<file path="src/rtl/crc_stream_engine_if.sv">
// Configuration, input handshake and result bundle for crc_stream_engine.
// The master side drives config and data; the engine is the slave.
interface crc_stream_engine_if #(
  parameter int unsigned CRC_W  = 32,
  parameter int unsigned DATA_W = 32
);
  localparam int unsigned LEN_W = (DATA_W > 8) ? $clog2(DATA_W / 8) : 1;

  logic [CRC_W-1:0]  cfg_poly;
  logic [CRC_W-1:0]  cfg_seed;
  logic [1:0]        cfg_tot;
  logic [1:0]        cfg_totr;
  logic              cfg_fxor;
  logic              seed_load;
  logic              in_valid;
  logic              in_ready;
  logic [DATA_W-1:0] in_data;
  logic [LEN_W-1:0]  in_len;
  logic              in_last;
  logic              busy;
  logic              crc_valid;
  logic [CRC_W-1:0]  crc_out;

  modport master (
    output cfg_poly, cfg_seed, cfg_tot, cfg_totr, cfg_fxor, seed_load,
           in_valid, in_data, in_len, in_last,
    input  in_ready, busy, crc_valid, crc_out
  );

  modport slave (
    input  cfg_poly, cfg_seed, cfg_tot, cfg_totr, cfg_fxor, seed_load,
           in_valid, in_data, in_len, in_last,
    output in_ready, busy, crc_valid, crc_out
  );
endinterface

</file>
<file path="src/rtl/crc_stream_engine.sv">
// Streaming CRC engine: arbitrary polynomial, BPC bits per clock, MSB-first,
// with write/read transposes and a final complement option.
module crc_stream_engine #(
  parameter int unsigned CRC_W  = 32,
  parameter int unsigned DATA_W = 32,
  parameter int unsigned BPC    = 8
) (
  input  logic               clk,
  input  logic               rst,
  crc_stream_engine_if.slave bus
);
  localparam int unsigned NBYTES     = DATA_W / 8;
  localparam int unsigned LEN_W      = (DATA_W > 8) ? $clog2(NBYTES) : 1;
  localparam int unsigned MAX_S      = DATA_W / BPC;
  localparam int unsigned CNT_W      = $clog2(MAX_S + 1);
  localparam bit          NEED_CLAMP = (2 ** LEN_W) > NBYTES;

  typedef enum logic {ST_IDLE = 1'b0, ST_BUSY = 1'b1} state_t;

  state_t            r_state;
  logic [CRC_W-1:0]  r_crc;
  logic [CRC_W-1:0]  r_poly;
  logic [CRC_W-1:0]  r_crc_out;
  logic [DATA_W-1:0] r_shift;
  logic [CNT_W-1:0]  r_cnt;
  logic              r_last;
  logic              r_crc_valid;

  logic [LEN_W-1:0]  w_len;
  logic [CNT_W-1:0]  w_steps;
  logic [CRC_W-1:0]  w_crc_nxt;
  logic [CRC_W-1:0]  w_result;

  // Transpose modes: 00 none, 01 bit-reverse per byte, 10 full reverse, 11 byte swap.
  function automatic logic [DATA_W-1:0] xpose_data(input logic [DATA_W-1:0] v,
                                                   input logic [1:0] m);
    logic [DATA_W-1:0] r;
    r = v;
    case (m)
      2'b01:   for (int i = 0; i < DATA_W; i++) r[i] = v[(i / 8) * 8 + 7 - (i % 8)];
      2'b10:   for (int i = 0; i < DATA_W; i++) r[i] = v[DATA_W - 1 - i];
      2'b11:   for (int b = 0; b < DATA_W / 8; b++) r[b*8 +: 8] = v[(DATA_W/8 - 1 - b)*8 +: 8];
      default: r = v;
    endcase
    return r;
  endfunction

  function automatic logic [CRC_W-1:0] xpose_crc(input logic [CRC_W-1:0] v,
                                                 input logic [1:0] m);
    logic [CRC_W-1:0] r;
    r = v;
    case (m)
      2'b01:   for (int i = 0; i < CRC_W; i++) r[i] = v[(i / 8) * 8 + 7 - (i % 8)];
      2'b10:   for (int i = 0; i < CRC_W; i++) r[i] = v[CRC_W - 1 - i];
      2'b11:   for (int b = 0; b < CRC_W / 8; b++) r[b*8 +: 8] = v[(CRC_W/8 - 1 - b)*8 +: 8];
      default: r = v;
    endcase
    return r;
  endfunction

  // Oversized byte counts saturate to a full word.
  if (NEED_CLAMP) begin : g_clamp
    assign w_len = (bus.in_len > LEN_W'(NBYTES - 1)) ? LEN_W'(NBYTES - 1) : bus.in_len;
  end else begin : g_noclamp
    assign w_len = bus.in_len;
  end

  assign w_steps = CNT_W'(((32'(w_len) + 32'd1) * 32'd8) / BPC);

  // BPC unrolled serial LFSR steps fed from the top of the shift register.
  always_comb begin
    w_crc_nxt = r_crc;
    for (int i = 0; i < BPC; i++) begin
      if (w_crc_nxt[CRC_W-1] ^ r_shift[DATA_W-1-i])
        w_crc_nxt = {w_crc_nxt[CRC_W-2:0], 1'b0} ^ r_poly;
      else
        w_crc_nxt = {w_crc_nxt[CRC_W-2:0], 1'b0};
    end
  end

  assign w_result = xpose_crc(w_crc_nxt, bus.cfg_totr) ^ {CRC_W{bus.cfg_fxor}};

  always_ff @(posedge clk) begin
    if (rst) begin
      r_state     <= ST_IDLE;
      r_crc       <= '1;
      r_poly      <= '0;
      r_shift     <= '0;
      r_cnt       <= '0;
      r_last      <= 1'b0;
      r_crc_out   <= '0;
      r_crc_valid <= 1'b0;
    end else begin
      r_crc_valid <= 1'b0;
      if (bus.seed_load) begin
        // Reseed aborts any word in flight and blocks a same-cycle transfer.
        r_crc   <= bus.cfg_seed;
        r_cnt   <= '0;
        r_state <= ST_IDLE;
      end else begin
        case (r_state)
          ST_IDLE: begin
            if (bus.in_valid) begin
              r_shift <= xpose_data(bus.in_data, bus.cfg_tot);
              r_poly  <= bus.cfg_poly;
              r_last  <= bus.in_last;
              r_cnt   <= w_steps;
              r_state <= ST_BUSY;
            end
          end
          ST_BUSY: begin
            r_crc   <= w_crc_nxt;
            r_shift <= r_shift << BPC;
            r_cnt   <= r_cnt - CNT_W'(1);
            if (r_cnt == CNT_W'(1)) begin
              r_state <= ST_IDLE;
              if (r_last) begin
                r_crc_out   <= w_result;
                r_crc_valid <= 1'b1;
              end
            end
          end
          default: r_state <= ST_IDLE;
        endcase
      end
    end
  end

  assign bus.in_ready  = ~rst & (r_state == ST_IDLE) & ~bus.seed_load;
  assign bus.busy      = (r_state == ST_BUSY);
  assign bus.crc_valid = r_crc_valid;
  assign bus.crc_out   = r_crc_out;

endmodule

</file>
<file path="src/flat_wrapper.sv">
// flat-port wrapper written by rule: the top's interface ports become plain ports
module crc_stream_engine_flat 
#(
  parameter int unsigned CRC_W  = 32,
  parameter int unsigned DATA_W = 32,
  parameter int unsigned BPC    = 8
)
  (clk, rst, bus_cfg_poly, bus_cfg_seed, bus_cfg_tot, bus_cfg_totr, bus_cfg_fxor, bus_seed_load, bus_in_valid, bus_in_data, bus_in_len, bus_in_last, bus_in_ready, bus_busy, bus_crc_valid, bus_crc_out);
  crc_stream_engine_if #(.CRC_W(CRC_W), .DATA_W(DATA_W)) bus_i ();
  input  logic clk;
  input  logic rst;
  input wire logic [$bits(bus_i.cfg_poly)-1:0] bus_cfg_poly;
  input wire logic [$bits(bus_i.cfg_seed)-1:0] bus_cfg_seed;
  input wire logic [$bits(bus_i.cfg_tot)-1:0] bus_cfg_tot;
  input wire logic [$bits(bus_i.cfg_totr)-1:0] bus_cfg_totr;
  input wire logic [$bits(bus_i.cfg_fxor)-1:0] bus_cfg_fxor;
  input wire logic [$bits(bus_i.seed_load)-1:0] bus_seed_load;
  input wire logic [$bits(bus_i.in_valid)-1:0] bus_in_valid;
  input wire logic [$bits(bus_i.in_data)-1:0] bus_in_data;
  input wire logic [$bits(bus_i.in_len)-1:0] bus_in_len;
  input wire logic [$bits(bus_i.in_last)-1:0] bus_in_last;
  output wire logic [$bits(bus_i.in_ready)-1:0] bus_in_ready;
  output wire logic [$bits(bus_i.busy)-1:0] bus_busy;
  output wire logic [$bits(bus_i.crc_valid)-1:0] bus_crc_valid;
  output wire logic [$bits(bus_i.crc_out)-1:0] bus_crc_out;
  assign bus_i.cfg_poly = bus_cfg_poly;
  assign bus_i.cfg_seed = bus_cfg_seed;
  assign bus_i.cfg_tot = bus_cfg_tot;
  assign bus_i.cfg_totr = bus_cfg_totr;
  assign bus_i.cfg_fxor = bus_cfg_fxor;
  assign bus_i.seed_load = bus_seed_load;
  assign bus_i.in_valid = bus_in_valid;
  assign bus_i.in_data = bus_in_data;
  assign bus_i.in_len = bus_in_len;
  assign bus_i.in_last = bus_in_last;
  assign bus_in_ready = bus_i.in_ready;
  assign bus_busy = bus_i.busy;
  assign bus_crc_valid = bus_i.crc_valid;
  assign bus_crc_out = bus_i.crc_out;
  crc_stream_engine #(.CRC_W(CRC_W), .DATA_W(DATA_W), .BPC(BPC)) u_core (.clk(clk), .rst(rst), .bus(bus_i));
endmodule
</file>
<file path="config.mk">
export PLATFORM = ihp-sg13g2
export DESIGN_NAME = crc_stream_engine_flat
export DESIGN_NICKNAME = d
export VERILOG_FILES = /design/src/rtl/crc_stream_engine_if.sv /design/src/rtl/crc_stream_engine.sv /design/src/flat_wrapper.sv
export SDC_FILE = /design/constraint.sdc
export NUM_CORES = 1
export LEC_CHECK = 0
export BUFFER_PORTS_ARGS = -buffer_cell sg13g2_buf_2
export CORE_ASPECT_RATIO = 1.4
export CORE_MARGIN = 22
export CORE_UTILIZATION = 54
export DETAILED_ROUTE_END_ITERATION = 7
export GPL_ROUTABILITY_DRIVEN = 0
export PLACE_DENSITY = 0.73
export SLEW_MARGIN = 20
export SYNTH_ARGS = -nofsm -noshare
export SYNTH_HDL_FRONTEND = slang
export SYNTH_SLANG_ARGS = --single-unit
</file>
<file path="constraint.sdc">
create_clock -name clk -period 6.91 [get_ports clk]
set_input_delay 1.0365 -clock clk [delete_from_list [all_inputs] [get_ports clk]]
set_output_delay 1.0365 -clock clk [all_outputs]
set_load 0.05 [all_outputs]
</file>
; Word-level counts from Yosys, hierarchy flattened
; Cells that the tools add are included.
[totals]
elab_cells = 67
inputBits = 108
regBits = 134
out_inout_bits = 35
[op_classes]
n_addsub = 2
eq_ne = 8
n_bitwise = 23
reduce_logical = 6
muxes = 20
[op_table]
columns = op, count
row1 = two-way mux 32 bit, 11
row2 = XOR 32 bit, 9
row3 = case mux 32 bit (3 select lines), 2
row4 = case mux 32 bit (2 select lines), 1
row5 = "equality test 2 bit, second input constant", 4
row6 = XOR 1 bit, 8
row7 = case mux 3 bit (2 select lines), 1
row8 = "equality test 2 x 1 -> 1 bit, second input constant", 2
row9 = NOT 1 bit, 4
row10 = AND reduction 4 bit, 1
row11 = OR reduction 4 bit, 1
row12 = "adder 2 x 1 -> 3 bit, second input constant", 1
row13 = "equality test 3 x 1 -> 1 bit, second input constant", 1
row14 = two-way mux 1 bit, 3
row15 = two-way mux 3 bit, 1
row16 = AND reduction 3 bit, 1
row17 = "subtractor 3 x 1 -> 3 bit, second input constant", 1
row18 = AND 1 bit, 2
row19 = "inequality test 2 bit, second input constant", 1
row20 = case mux 1 bit (2 select lines), 1
row21 = AND reduction 2 bit, 1
row22 = nonzero test 2 bit, 1
row23 = OR reduction 2 bit, 1

; Logic depth before layout (Yosys ltp)
; Gate-level depths: netlist of the first run.
[logic_depth]
word_depth = 18
mapped_depth = 24
depth_no_buf = 15

; Worst setup path after synthesis of the first run
; No wires, ideal clock.
[synth_path]
path_type = register -> register
start = register u_core.r_crc[29]
end = register u_core.r_crc_out[0] (netlist: u_core.bus.crc_out[0])
stages_incl_launch_ff = 24
setup_slack_ns = 3.965
n_path_buf = 8
arrival_ns = 2.818
setup_time_ns = 0.127
required_time_ns = 6.783
synth_period_minus_slack_ns = 2.945
path_cell_list = dfrbpq_1 > xor2_1 > buf_8 > xnor2_1 > buf_8 > mux2_2 > and4_1 > buf_4 > xnor2_1 > buf_8 > mux2_2 > a221oi_1 > or3_1 > buf_4 > a21oi_2 > nor4_2 > xnor2_1 > buf_8 > buf_16 > buf_8 > nand2_2 > a221oi_1 > a21oi_1 > nor3_2
[synth_via]
elab_chain_len = 18
elab_cells_between_ends = 23
classes_between = 9 x mux / 14 x bitwise
[synth_rtl]
columns = item, line
row1 = "start, declared", crc_stream_engine.sv:21  ; logic [CRC_W-1:0] r_crc;
row2 = "start signal, assigned", crc_stream_engine.sv:97  ; r_crc <= bus.cfg_seed;
row3 = "start signal, assigned", crc_stream_engine.sv:112  ; r_crc <= w_crc_nxt;
row4 = XOR 32 bit, crc_stream_engine.sv:75  ; w_crc_nxt = {w_crc_nxt[CRC_W-2:0], 1'b0} ^ r_poly;
row5 = two-way mux 32 bit (*), crc_stream_engine.sv:74  ; if (w_crc_nxt[CRC_W-1] ^ r_shift[DATA_W-1-i])
row6 = XOR 32 bit, crc_stream_engine.sv:75
row7 = two-way mux 32 bit (*), crc_stream_engine.sv:74
row8 = XOR 1 bit (*), crc_stream_engine.sv:74
row9 = two-way mux 32 bit (*), crc_stream_engine.sv:74
row10 = XOR 32 bit / XOR 1 bit (equally long branches), "crc_stream_engine.sv:75, crc_stream_engine.sv:74"
row11 = two-way mux 32 bit (*), crc_stream_engine.sv:74
row12 = [2 not listed], --
row13 = XOR 32 bit / XOR 1 bit (equally long branches), "crc_stream_engine.sv:75, crc_stream_engine.sv:74"
row14 = two-way mux 32 bit (*), crc_stream_engine.sv:74
row15 = XOR 32 bit / XOR 1 bit (equally long branches), "crc_stream_engine.sv:75, crc_stream_engine.sv:74"
row16 = two-way mux 32 bit (*), crc_stream_engine.sv:74
row17 = XOR 1 bit / XOR 32 bit (equally long branches), "crc_stream_engine.sv:74, crc_stream_engine.sv:75"
row18 = two-way mux 32 bit (*), crc_stream_engine.sv:74
row19 = case mux 32 bit (3 select lines) (*), crc_stream_engine.sv:52  ; case (m)
row20 = XOR 32 bit (*), crc_stream_engine.sv:81  ; assign w_result = xpose_crc(w_crc_nxt, bus.cfg_totr) ^ {CRC_W{bus.cfg_fxor}};
row21 = "end signal, assigned", crc_stream_engine.sv:118  ; r_crc_out <= w_result;
row22 = "end, declared", crc_stream_engine.sv:23  ; logic [CRC_W-1:0] r_crc_out;
; Every way passes the cells marked *; elsewhere a longest branch is shown, timed or not.
; A chain may end at the register's enable or synchronous reset.

; Worst setup path after layout of the first run
[layout_path]
start = register u_core.r_crc[31]
end = register u_core.r_crc_out[11] (netlist: u_core.bus.crc_out[11])
[layout_via]
elab_chain_len = 18
elab_cells_between_ends = 25
classes_between = 9 x mux / 16 x bitwise
[layout_rtl]
columns = item, line
row1 = XOR 1 bit (*), crc_stream_engine.sv:74
row2 = two-way mux 32 bit (*), crc_stream_engine.sv:74
row3 = XOR 32 bit / XOR 1 bit (equally long branches), "crc_stream_engine.sv:75, crc_stream_engine.sv:74"
row4 = two-way mux 32 bit (*), crc_stream_engine.sv:74
row5 = XOR 32 bit / XOR 1 bit (equally long branches), "crc_stream_engine.sv:75, crc_stream_engine.sv:74"
row6 = two-way mux 32 bit (*), crc_stream_engine.sv:74
row7 = XOR 32 bit / XOR 1 bit (equally long branches), "crc_stream_engine.sv:75, crc_stream_engine.sv:74"
row8 = two-way mux 32 bit (*), crc_stream_engine.sv:74
row9 = [2 not listed], --
row10 = XOR 32 bit / XOR 1 bit (equally long branches), "crc_stream_engine.sv:75, crc_stream_engine.sv:74"
row11 = two-way mux 32 bit (*), crc_stream_engine.sv:74
row12 = XOR 32 bit / XOR 1 bit (equally long branches), "crc_stream_engine.sv:75, crc_stream_engine.sv:74"
row13 = two-way mux 32 bit (*), crc_stream_engine.sv:74
row14 = XOR 32 bit / XOR 1 bit (equally long branches), "crc_stream_engine.sv:75, crc_stream_engine.sv:74"
row15 = two-way mux 32 bit (*), crc_stream_engine.sv:74
row16 = case mux 32 bit (3 select lines) (*), crc_stream_engine.sv:52
row17 = XOR 32 bit (*), crc_stream_engine.sv:81
; Marked as above.

==> run summary, run 1 <==
Most used cell, CP = buf_1
Cell variety after synth = 39
Average routed wire per standard cell = 28.1 µm
Crit path largest cell delay = 0.41 ns
Htree depth = 5
Run status = complete, but fails checks
Worst path required time = 7.08 ns
Worst hold slack = 0.299 ns
Setup crit end kind = flop
Routed via count = 17947
Worst Max-Slew Pin Slew = 0.468 ns
Final worst-path cycle share = 67.8%
Final Hold Fails = 0
Arrival @ worst endpoint = 4.85 ns
Max frequency = 214 MHz
# Taps = 0
Share of cells above drive strength 1 = 11.0%
Dpl ws = 2.38 ns
Initial antenna violation count = 0
Clk buf depth = 3
Slowest stage cell, crit path = xnor2_1
Yosys warns = 1
Static Leakage = 1560 nW
Final core utilization = 60.5%
Most Crowded Layer GR = Metal2
DRC viols = 0
Setup Skew = 0.0194 ns
Power density cells = 107 nW/µm²
Number of cell rows = 74
Max IR drop VDD = 3.32 mV
Total grt overflow = 0
Largest net degree at the start of global routing = 17
Clock sink count = 134
Max-Cap Viols = 0
Clock Latency Late Sink = 0.30 ns
Full die area = 80100 µm²
Startpoint types = flop
Failing checks = fanout limit
Final Setup Violations = 0
Metal3 Use GR = 17.6%
Setup WS post-layout = 2.23 ns
Port Buf Inserts = 142
Final ANT Viol Nets = 0
Chip Width = 246 µm
DRT Wirelength = 74000 µm
CTS Hold Bufs = 0
Final Critical Period = 4.68 ns
Setup Total Neg Slack = 0 ns
Netlist Area Pre-Place = 30700 µm²
Num CTS Buffers = 49
Initial core utilization = 54.6%
Total track usage = 12.0%
Setup CP Type = flop to flop
DP HPWL = 60200 µm
Clock-pin slew on the worst setup and hold paths = 0.02 ns
Core footprint = 56300 µm²
Metal2 usage = 31.0%
I/O Pins = 143
Number of global-route vias before repair = 17137
CP Buf/Inv Count = 7
Root buffer cell = buf_16
Flops & latches, synth = 134
Hold WC Path Type = flop to flop
Post-synthesis sequential area ratio = 21.4%
Rel. slew slack = 81.3%
Max-fanout violation count = 1
Net count, final = 2733
P&R area growth vs syn = 10.8%
Vias per cell = 6.83
Final slew viol count = 0
1st-iter DRT viols = 1501
CP max FO = 8
Antenna Diode Count = 0
Height of the die = 326 µm
Initial DRT Pass Iterations = 5
Postcts setup bufs = 0
RSZ-0062 raised after global routing = false
First-pass GRT wire length = 115000 µm
Crit path max-delay family = XOR/XNOR gates
CTS tree = done
Metal4 Use GR = 0.724%
Gate count of the mapped netlist = 2344
Placed Cells incl. Taps = 2574
Mapped Avg Cell Area = 13.1 µm²
Final Non-Filler Cells = 2629
# resized after CTS = 0
Crit-path cells = xnor2_1 -> xnor2_1 -> mux2_2 -> and4_1 -> xnor2_1 -> mux2_2 -> a221oi_1 -> or3_1 -> a21oi_2 -> nor4_2 -> xnor2_1 -> buf_1 -> buf_1 -> buf_1 -> buf_1 -> buf_1 -> buf_1 -> buf_1 -> and4_1 -> nor4_2 -> and3_1 -> nor3_1
-- state kept, by name, indices dropped and copies added, names as in the netlist --
| signal | count |
|---|---|
| u_core.r_cnt | 3 |
| u_core.bus.crc_valid | 1 |
| u_core.bus.busy | 1 |
| u_core.r_crc | 32 |
| u_core.r_poly | 32 |
| u_core.bus.crc_out | 32 |
| u_core.r_last | 1 |
| u_core.r_shift | 32 |
-- worst register-to-register path, delay by kind of cell, from the launching register on --
| family | cells | stage delay [ns] |
|---|---|---|
| xor gates and xnor gates | 4 | 1.35 |
| DFF | 1 | 0.21 |
| AOI/OAI and AO/OA | 2 | 0.24 |
| muxes | 2 | 0.47 |
| buffers and inverters | 7 | 1.18 |
| and+or+nand+nor | 7 | 1.10 |
-- synth_stat cells (all sizes together) --
cell	n	area, µm²
dfrbpq	134	6560
nand2b	10	90.7
nand3	149	1350
and3	67	851
xnor2	163	2370
nand4	15	163
nor3	72	704
a21o	13	165
and4	150	2180
o21ai	140	1270
a221oi	27	392
or3	31	394
or4	1	14.5
nor2b	45	408
xor2	37	537
buf	351	3430
nor2	70	515
a22oi	19	206
nand3b	2	25.4
nor4	59	1250
a21oi	301	2740
mux2	36	657
or2	27	245
inv	13	72.6
mux4	32	1220
nand2	360	2720
and2	19	172
tiehi	1	7.26
-- metrics by stage --
stage,power (mW),cell area (µm²)
detailed placement,2.21,31800
finish,3.62,34000
floorplan,2.11,31700
CTS,3.61,34000
global placement,2.17,31800
global route,3.77,34000
-- power by group --
part	total, mW	switching, mW	internal [mW]
Clock	1.39	0.363	1.03
Combinational	1.14	0.744	0.391
Sequential	1.09	0.0199	1.08
-- final timing paths --
check / start / end / slack, ns / cells past startpoint
min: u_core.r_last / u_core.r_last / 0.30 / 2
min reg2reg: u_core.r_last / u_core.r_last / 0.30 / 2
max: u_core.r_crc[31] / u_core.bus.crc_out[11] / 2.23 / 22
max reg2reg: u_core.r_crc[31] / u_core.bus.crc_out[11] / 2.23 / 22
-- routing by layer --
| metal | up-vias | wire (µm) |
|---|---|---|
| Metal5 | - | 61 |
| Metal4 | 9 | 6620 |
| Metal3 | 885 | 31100 |
| Metal2 | 8254 | 36200 |
| Metal1 | 8799 | - |
-- cell usage in the layout (no fill, tap or decap), drive strengths merged, types with 27 or more instances in the layout --
master,Yosys,layout
and4,150,150
nor4,59,59
mux4,32,32
buf,351,497
or3,31,31
dfrbpq,134,134
nor3,72,72
nor2b,45,45
nand3,149,149
mux2,36,36
or2,27,27
nor2,70,70
nand2,360,360
tiehi,1,134
a221oi,27,27
xnor2,163,163
a21oi,301,301
xor2,37,37
o21ai,140,140
and3,67,67
-- cells by family after synthesis --
logic type | share of synthesized area, %
DFF | 21.4
xor gates and xnor gates | 9.45
AOI/OAI and AO/OA | 15.5
and+or+nand+nor | 36.1
muxes | 6.11
other | 0.0236
buffers and inverters | 11.4
-- final cells by class --
class / count / area (µm²)
Fill cell: 3141 / 22200
Timing Repair Buffer: 448 / 3510
Inverter: 13 / 72.6
Clock buffer: 49 / 2220
Tie cell: 134 / 973
Sequential cell: 134 / 6560
Clock inverter: 6 / 32.7
Multi-Input combinational cell: 1845 / 20600
Note: power is estimated with default switching activity, not from simulation.
==> run 2: changes to the inputs <==
--- a/config.mk
+++ b/config.mk
@@ -11,7 +11,7 @@
 export CORE_UTILIZATION = 54
 export DETAILED_ROUTE_END_ITERATION = 7
 export GPL_ROUTABILITY_DRIVEN = 0
-export PLACE_DENSITY = 0.73
+export PLACE_DENSITY = 0.76
 export SLEW_MARGIN = 20
 export SYNTH_ARGS = -nofsm -noshare
 export SYNTH_HDL_FRONTEND = slang
==> constraint.sdc (replaced) <==
create_clock -name clk -period 3.87 [get_ports clk]
set_input_delay 0.5805 -clock clk [delete_from_list [all_inputs] [get_ports clk]]
set_output_delay 0.5805 -clock clk [all_outputs]
set_load 0.05 [all_outputs]
==> run 2 against run 1 <==
The run still ends with fanout limit unresolved. Design area grew 1.7%. Global-route usage up 0.37 points. Fmax grew 26%. Core utilization rose by 1.0 points.
==> run summary, run 2 (synthesis gave the netlist of run 1 again) <==
Number of cell rows = 74
Routed via count = 18411
Hold WC Path Type = flop to flop
DR WL Metal4 = 7120 µm
R2R setup slack = 0.17 ns
Number of global-route vias before repair = 17260
Final Setup Violations = 0
Dpl ws = 0.0475 ns
Final ANT Viol Nets = 0
Metal3 wire length = 32300 µm
Initial DRT Pass Iterations = 7
CTS tree = done
Placed Cells incl. Taps = 2606
I/O Pins = 143
Share of cells above drive strength 1 = 11.5%
Vias per cell = 6.84
Crit path largest cell delay = 0.28 ns
Final Critical Period = 3.70 ns
CP max FO = 8
Largest net degree at the start of global routing = 17
Crit-path cells = xor2_1 -> buf_1 -> a21oi_1 -> a22oi_1 -> a21oi_1 -> nor4_2 -> xor2_1 -> buf_1 -> xnor2_1 -> and2_1 -> nor4_2 -> xnor2_1 -> buf_8 -> buf_8 -> buf_4 -> buf_1 -> buf_1 -> a21oi_1 -> o21ai_1 -> a21oi_1 -> o21ai_1
Hold Crit Depth = 2
Setup crit end kind = flop
Clock sink count = 134
Worst Max-Slew Pin Slew = 0.443 ns
FF-to-FF path depth = 21
Clock-pin slew on the worst setup and hold paths = 0.02 ns
Net count, final = 2795
Slowest stage cell, crit path = xor2_1
Max-fanout violation count = 1
Failing checks = fanout limit
Arrival @ worst endpoint = 3.87 ns
Initial core utilization = 54.6%
Max frequency = 270 MHz
Worst hold slack = 0.304 ns
Setup Skew = 0.0173 ns
Setup WS post-layout = 0.167 ns
CP Buf/Inv Count = 7
Final Hold Fails = 0
Average routed wire per standard cell = 28.7 µm
Chip Width = 246 µm
DRT Wirelength = 77300 µm
Setup Total Neg Slack = 0 ns
Final slew viol count = 0
Metal2 WL = 37800 µm
Max-Cap Viols = 0
# Taps = 0
Static Leakage = 1540 nW
Clock Latency Late Sink = 0.30 ns
DP HPWL = 62300 µm
Root buffer cell = buf_16
Final worst-path cycle share = 95.7%
Power density cells = 191 nW/µm²
Height of the die = 326 µm
Worst path required time = 4.04 ns
Total track usage = 12.3%
Num CTS Buffers = 49
WP depth = 21
Run status = complete, but fails checks
Antenna Diode Count = 0
Max IR drop VDD = 6.86 mV
First-pass GRT wire length = 118000 µm
Htree depth = 5
Port Buf Inserts = 142
P&R area growth vs syn = 12.6%
# resized after CTS = 0
Crit path max-delay family = buffers and inverters
Commonest cells after routing, fill and taps aside = buf_1, nand2_1, a21oi_1, xnor2_1, buf_2
Full die area = 80100 µm²
Final Non-Filler Cells = 2691
Clk buf depth = 3
Startpoint types = flop
DRC viols = 0
Total grt overflow = 0
1st-iter DRT viols = 1337
Core footprint = 56300 µm²
Initial antenna violation count = 0
Most common cell after layout, fill and taps aside = buf_1
Rel. slew slack = 82.4%
Setup CP Type = flop to flop
run 2: what timing repair did:
item	4_1_cts	5_1_grt
hold buffers	0	0
setup buffers	0	30
endpoints found under the setup margin	0	58
run 2: metal layers:
layer   share of wire [%]  vias to the layer above  track usage (%)
Metal3                 42                     1004             18.1
Metal2                 49                     8459             31.6
Metal1                  -                     8920                -
Metal5               0.16                        -                0
Metal4                9.2                       28             1.18
run 2: path summary, 6_finish.rpt:
kind | from | endpoint
setup / recovery | u_core.r_crc[31] | u_core.r_crc[15]
hold / removal | u_core.r_shift[11] | u_core.r_shift[11]
setup reg to reg | u_core.r_crc[31] | u_core.r_crc[15]
hold reg to reg | u_core.r_shift[11] | u_core.r_shift[11]
run 2: per-stage QoR:
| stage | area (µm²) | utilization (%) | power (mW) |
|---|---|---|---|
| 3_5_place_dp | 32000 | 57.0 | 4.02 |
| 2_1_floorplan | 31700 | - | 3.76 |
| 5_1_grt | 34600 | 61.5 | 6.86 |
| 3_3_place_gp | 32000 | 56.9 | 3.95 |
| 4_1_cts | 34300 | 61.0 | 6.52 |
| 6_report | 34600 | 61.5 | 6.59 |
run 2: report_power, final:
part	switching, mW	internal [mW]	total [mW]
clock	0.645	1.84	2.48
combinational	1.37	0.779	2.15
sequential	0.0401	1.92	1.96
run 2: worst reg2reg max path, delay by kind of cell, from the launching register on:
family | cells | stage delay [ns]
buffers and inverters | 7 | 1.09
AO/OA/AOI/OAI | 7 | 1.00
XOR/XNOR | 4 | 0.78
AND/OR/NAND/NOR | 3 | 0.48
flip-flops | 1 | 0.20
run 2: layout make-up:
| cell class | instances | area [µm²] |
|---|---|---|
| fill | 3039 | 21700 |
| multi-input combinational | 1845 | 20600 |
| tie | 134 | 973 |
| sequential | 134 | 6560 |
| clock buffer | 49 | 2220 |
| clock inverter | 6 | 32.7 |
| inverter | 13 | 72.6 |
| timing repair buffer | 510 | 4070 |
